### config.mk
export PLATFORM = asap7
export DESIGN_NAME = key_serializer_flat
export DESIGN_NICKNAME = d
export VERILOG_FILES = /design/src/rtl/key_serializer_pkg.sv /design/src/rtl/key_serializer_if.sv /design/src/rtl/key_serializer_debounce.sv /design/src/rtl/key_serializer.sv /design/src/flat_wrapper.sv
export SDC_FILE = /design/constraint.sdc
export NUM_CORES = 1
export LEC_CHECK = 0
export ABC_CLOCK_PERIOD_IN_PS = 230
export BUFFER_PORTS_ARGS = -buffer_cell BUFx2_ASAP7_75t_R
export CAP_MARGIN = 15
export CORE_MARGIN = 0.75
export CORE_UTILIZATION = 30
export CORNER = TC
export CTS_CLUSTER_SIZE = 25
export DETAILED_ROUTE_END_ITERATION = 10
export MAX_ROUTING_LAYER = M5
export PLACE_DENSITY = 0.43
export SLEW_MARGIN = 15
export SYNTH_ARGS = -nofsm -noshare
export SYNTH_HDL_FRONTEND = slang
export SYNTH_SLANG_ARGS = --single-unit
### constraint.sdc
# times in ps, capacitances in fF
create_clock -name clk -period 230 [get_ports clk]
set_input_delay 23 -clock clk [delete_from_list [all_inputs] [get_ports clk]]
set_output_delay 23 -clock clk [all_outputs]
set_load 1 [all_outputs]
### src/rtl/key_serializer_pkg.sv
// Shared constants and width helpers for the keypad serializer.
package key_serializer_pkg;

    localparam int KEY_W_DEF        = 8;
    localparam int DEBOUNCE_CYC_DEF = 4;

    function automatic int clog2(input int value);
        int result;
        int v;
        result = 0;
        v      = value - 1;
        while (v > 0) begin
            result = result + 1;
            v      = v >> 1;
        end
        return result;
    endfunction

    // Counter width that never collapses to zero bits.
    function automatic int cnt_width(input int max_count);
        int w;
        w = clog2(max_count + 1);
        return (w < 1) ? 1 : w;
    endfunction

endpackage

### src/rtl/key_serializer_if.sv
// Key/strobe inputs and serial/status outputs between board logic and the serializer.
interface key_serializer_if #(
    parameter int KEY_W = 8,
    parameter int PORTS = 1
);
    logic [PORTS*KEY_W-1:0] key;
    logic                   load;
    logic                   shift;
    logic [PORTS-1:0]       skey;
    logic [PORTS-1:0]       empty;
    logic                   changed;

    modport master (output key, load, shift, input skey, empty, changed);
    modport slave  (input key, load, shift, output skey, empty, changed);
endinterface

### src/rtl/key_serializer_debounce.sv
// One key bit: two-flop synchroniser followed by a persistence filter.
module key_serializer_debounce
    import key_serializer_pkg::*;
#(
    parameter int DEBOUNCE_CYC = DEBOUNCE_CYC_DEF
) (
    input  logic clk,
    input  logic rstn,
    input  logic key_i,
    output logic deb_o
);

    logic sync1_q;
    logic sync2_q;

    always_ff @(posedge clk or negedge rstn) begin
        if (!rstn) begin
            sync1_q <= 1'b0;
            sync2_q <= 1'b0;
        end else begin
            sync1_q <= key_i;
            sync2_q <= sync1_q;
        end
    end

    generate
        if (DEBOUNCE_CYC == 0) begin : g_bypass
            assign deb_o = sync2_q;
        end else begin : g_filter
            localparam int CW = cnt_width(DEBOUNCE_CYC);
            logic [CW-1:0] cnt_q;
            logic          deb_q;

            // Any return to the accepted value restarts the persistence count.
            always_ff @(posedge clk or negedge rstn) begin
                if (!rstn) begin
                    cnt_q <= '0;
                    deb_q <= 1'b0;
                end else if (sync2_q == deb_q) begin
                    cnt_q <= '0;
                end else if (cnt_q == CW'(DEBOUNCE_CYC - 1)) begin
                    deb_q <= sync2_q;
                    cnt_q <= '0;
                end else begin
                    cnt_q <= cnt_q + CW'(1);
                end
            end

            assign deb_o = deb_q;
        end
    endgenerate

endmodule

### src/rtl/key_serializer.sv
// Keypad front end: debounced keys snapshot on a load rising edge, then shifted out per port.
module key_serializer
    import key_serializer_pkg::*;
#(
    parameter int KEY_W        = KEY_W_DEF,
    parameter int PORTS        = 1,
    parameter int DEBOUNCE_CYC = DEBOUNCE_CYC_DEF,
    parameter bit MSB_FIRST    = 1'b1,
    parameter bit FILL         = 1'b0
) (
    input logic              clk,
    input logic              rstn,
    key_serializer_if.slave  bus
);

    localparam int BW = cnt_width(KEY_W);

    logic [PORTS*KEY_W-1:0] deb;
    logic [PORTS*KEY_W-1:0] prev_q;
    logic                   load_q;
    logic                   changed_q;
    logic                   ld;

    genvar gi;
    generate
        for (gi = 0; gi < PORTS*KEY_W; gi++) begin : g_deb
            key_serializer_debounce #(
                .DEBOUNCE_CYC(DEBOUNCE_CYC)
            ) u_deb (
                .clk  (clk),
                .rstn (rstn),
                .key_i(bus.key[gi]),
                .deb_o(deb[gi])
            );
        end
    endgenerate

    assign ld = bus.load & ~load_q;

    always_ff @(posedge clk or negedge rstn) begin
        if (!rstn) begin
            load_q    <= 1'b0;
            prev_q    <= '0;
            changed_q <= 1'b0;
        end else begin
            load_q    <= bus.load;
            changed_q <= 1'b0;
            if (ld) begin
                prev_q    <= deb;
                changed_q <= (deb != prev_q);
            end
        end
    end

    assign bus.changed = changed_q;

    genvar gp;
    generate
        for (gp = 0; gp < PORTS; gp++) begin : g_port
            logic [KEY_W-1:0] sr_q;
            logic [KEY_W-1:0] sr_shifted;
            logic [BW-1:0]    bits_q;

            if (MSB_FIRST) begin : g_msb
                assign sr_shifted = {sr_q[KEY_W-2:0], FILL};
                assign bus.skey[gp] = sr_q[KEY_W-1];
            end else begin : g_lsb
                assign sr_shifted = {FILL, sr_q[KEY_W-1:1]};
                assign bus.skey[gp] = sr_q[0];
            end

            // A load edge wins over a coincident shift; shifting past empty streams FILL.
            always_ff @(posedge clk or negedge rstn) begin
                if (!rstn) begin
                    sr_q   <= '0;
                    bits_q <= '0;
                end else if (ld) begin
                    sr_q   <= deb[gp*KEY_W +: KEY_W];
                    bits_q <= BW'(KEY_W);
                end else if (bus.shift) begin
                    sr_q <= sr_shifted;
                    if (bits_q != '0) begin
                        bits_q <= bits_q - BW'(1);
                    end
                end
            end

            assign bus.empty[gp] = (bits_q == '0);
        end
    endgenerate

endmodule

### src/flat_wrapper.sv
// flat-port wrapper written by rule: the top's interface ports become plain ports
module key_serializer_flat import key_serializer_pkg::*;
#(
    parameter int KEY_W        = KEY_W_DEF,
    parameter int PORTS        = 1,
    parameter int DEBOUNCE_CYC = DEBOUNCE_CYC_DEF,
    parameter bit MSB_FIRST    = 1'b1,
    parameter bit FILL         = 1'b0
)
  (clk, rstn, bus_key, bus_load, bus_shift, bus_skey, bus_empty, bus_changed);
  key_serializer_if #(.KEY_W(KEY_W), .PORTS(PORTS)) bus_i ();
  input logic clk;
  input logic rstn;
  input wire logic [$bits(bus_i.key)-1:0] bus_key;
  input wire logic [$bits(bus_i.load)-1:0] bus_load;
  input wire logic [$bits(bus_i.shift)-1:0] bus_shift;
  output wire logic [$bits(bus_i.skey)-1:0] bus_skey;
  output wire logic [$bits(bus_i.empty)-1:0] bus_empty;
  output wire logic [$bits(bus_i.changed)-1:0] bus_changed;
  assign bus_i.key = bus_key;
  assign bus_i.load = bus_load;
  assign bus_i.shift = bus_shift;
  assign bus_skey = bus_i.skey;
  assign bus_empty = bus_i.empty;
  assign bus_changed = bus_i.changed;
  key_serializer #(.KEY_W(KEY_W), .PORTS(PORTS), .DEBOUNCE_CYC(DEBOUNCE_CYC), .MSB_FIRST(MSB_FIRST), .FILL(FILL)) u_core (.clk(clk), .rstn(rstn), .bus(bus_i));
endmodule
==> impl_metrics.toml <==
[status]
status = "finished, final reports clean"

[placement]
gp_congestion = 0.553
dpl.cell_count = 406
hpwl_um = 427
io_buffers = 14

[critical_path]
r2r-start = "u_core.g_deb[0].u_deb.deb_o$_DFFE_PN0P_"
rrSetupSlack_ps = 44
crit_fanout = 4
end_kind = "primary output"
cp-start-kind = "flip-flop"
rr_endpoint = "u_core.bus.changed$_DFF_PN0_"
rr_worst_depth = 3
critPathKind = "reg -> out"
critPathLaunch = "u_core.g_port[0].bits_q[3]$_DFFE_PN0P_"
worstPathRequired_ps = 207
critPathArrivalTime_ps = 199

[sta]
fmax_ghz = 4.51
finalClockSkew_ps = 3.87
holdWs_ps = 6.97
final-hold-violation-count = 0
slew_headroom_pct = 73.2
slew_viol_final = 0
finalCriticalPeriod_ps = 222
tightestPinTransition_ps = 85.6
fin_crit_sh_pct = 96.4
setup_viol = 0

[global_route]
grt_max_degree = 41
grt.overflow.total = 0
grt_usage_pct = 6.35
grt_pass1_wl_um = 1080
first_global_vias = 2363

[power_and_ir_drop]
peakVddDrop_uv = 3510
p_per_area_nw_per_um2 = 21900
total_power_w = 0.00118
p_leak_nw = 32.0

[clock_network]
cts_tree = "built"
htree_num_levels = 3
cts_buffer_depth = 2
cts.clk_slew.worst_paths_ps = 22
clock_sinks = 70
clock_latency_ps = 63
numCtsBuffers = 9
root_buffer = "BUFx4"

[final_layout]
seq_area_um2 = 26.5
antennaDiodeCount = 0
multiInputGateArea_um2 = 15.0
final_cells = 454
layout_common_cells = "70 x DFFASRHQNx1, 70 x TIEHIx1, 47 x BUFx2, 25 x AOI21x1"
drive_above_1_share_pct = 35.8
syn_to_final_growth_pct = 24.4
nFillCells = 679
nets = 373

[detailed_routing]
wirelength_um = 647
drc = 0
dr.pass1.iters = 2
wl_per_cell_um = 1.43
vias_per_cell = 5.41
m3WireLength_um = 314
drtIter0Drc = 33
wl_m2_um = 278
dr_wl_m4_um = 31
vias = 2456
ant_nets = 0

[worst_hold_path]
hold_path_class = "in -> reg"
min_from = "bus_shift"
hold_end = "u_core.g_port[0].bits_q[0]$_DFFE_PN0P_"
whs_path_depth = 3

[synthesis]
avgSynthCellArea_um2 = 0.184
synthCells = 234
syn_area_um2 = 43.2
ys_seq_area_share_pct = 61.5
ys_warn_count = 1
yosys.cell_types.count = 22
ys_seq_elements = 70

[run]
max-cap-violations = 0

[floorplanning]
rows = 44
core_area_um2 = 142
initial_core_util_pct = 30.3
dieArea_um2 = 182
io_pins = 15
die_h_um = 13.5
fp.dieW_um = 13.5
-- logic make-up (layout without fill, tap and decap cells) --
family	Yosys count	after routing	share of synthesized area, %
buffers and inverters	25	88	3.61
AND/OR/NAND/NOR	69	69	14.4
other	1	70	0.101
AO/OA/AOI/OAI	45	45	11.5
XOR/XNOR	24	24	8.92
flip-flops	70	70	61.5
-- report_power, final --
part / total (W) / switching (W) / internal [W]
registers: 0.000554 / 0.000106 / 0.000448
clock network: 0.000242 / 0.000118 / 0.000124
logic: 0.000381 / 0.000138 / 0.000243
-- worst max-delay path, stage by stage, from the launching register on --
cell and delay (ps):
DFFASRHQNx1 72, AND4x2 43, BUFx2 20
-- synthesized netlist by cell type --
master       number  area share, %
AND4x2            1           0.27
OR4x1             2           0.47
DFFASRHQNx1      70             61
AO21x1            8            1.6
TIEHIx1           1           0.10
OA211x2           8            2.2
OR2x2             1           0.20
INVx1            21            2.1
AND3x1           18            3.6
BUFx12f           1           0.61
BUFx3             1           0.20
AND2x2           24            4.9
XOR2x2           24            8.9
NOR2x2            1           0.34
BUFx6f            2           0.68
NAND2x2           1           0.34
OR3x1             1           0.20
NAND2x1          10            2.0
NOR2x1            9            1.8
AND4x1            1           0.24
OA21x2            4           0.95
AOI21x1          25            6.8
-- registers in the layout (all words and copies together), names as in the netlist --
register	cells
u_core.prev_q	8
u_core.g_deb.u_deb.g_filter.cnt_q	24
u_core.g_deb.u_deb.sync2_q	8
u_core.load_q	1
u_core.g_deb.u_deb.sync1_q	8
u_core.g_deb.u_deb.deb_o	8
u_core.g_port.sr_q	8
u_core.bus.changed	1
u_core.g_port.bits_q	4
-- per-layer routing --
layer  track usage (%)  vias up  part of all wire [%]
M3                8.98       55                    49
M2                10.8     1438                    43
M4                1.64       20                   4.8
M7                   -        -                     0
M1                   -      943                     -
M6                   -        0                     0
M5                2.69        0                   3.6
-- layout make-up --
class,instances,share of cell area (%)
clock buffers,16,3.10
inverters,21,1.71
multi-input cells,138,28.0
flip-flops and latches,70,49.4
well taps,88,4.78
tie cells,70,5.70
repair buffers,51,7.28
-- through the flow --
step | worst slack (ps) | TNS [ps] | cell area, µm² | util (%)
2_1_floorplan | 56.3 | 0 | 46.2 | -
3_3_place_gp | 48.9 | 0 | 49.6 | 34.8
3_5_place_dp | 47.9 | 0 | 49.6 | 34.8
4_1_cts | 1.48 | 0 | 53.4 | 37.5
5_1_grt | -0.341 | -0.341 | 53.7 | 37.7
6_report | 8.19 | 0 | 53.7 | 37.7
-- how the worst max path moves through the flow --
stage | end | slack, ps | depth (start not counted)
floorplan | u_core.g_port[0].bits_q[2]$_DFFE_PN0P_ | 56 | 3
global placement | u_core.bus.changed$_DFF_PN0_ | 49 | 3
detailed placement | u_core.bus.changed$_DFF_PN0_ | 48 | 3
CTS | bus_empty | 1 | 2
global route | bus_empty | -0.3 | 2
finish | bus_empty | 8 | 2
-- timing repair --
action                                  in CTS  in global routing
resized for setup                            0                  0
hold buffers                                28                  0
endpoints found under the setup margin       1                  1
hold endpoints to repair                    22                  0
setup buffers                                1                  3
Note: power is estimated with default switching activity, not from simulation.
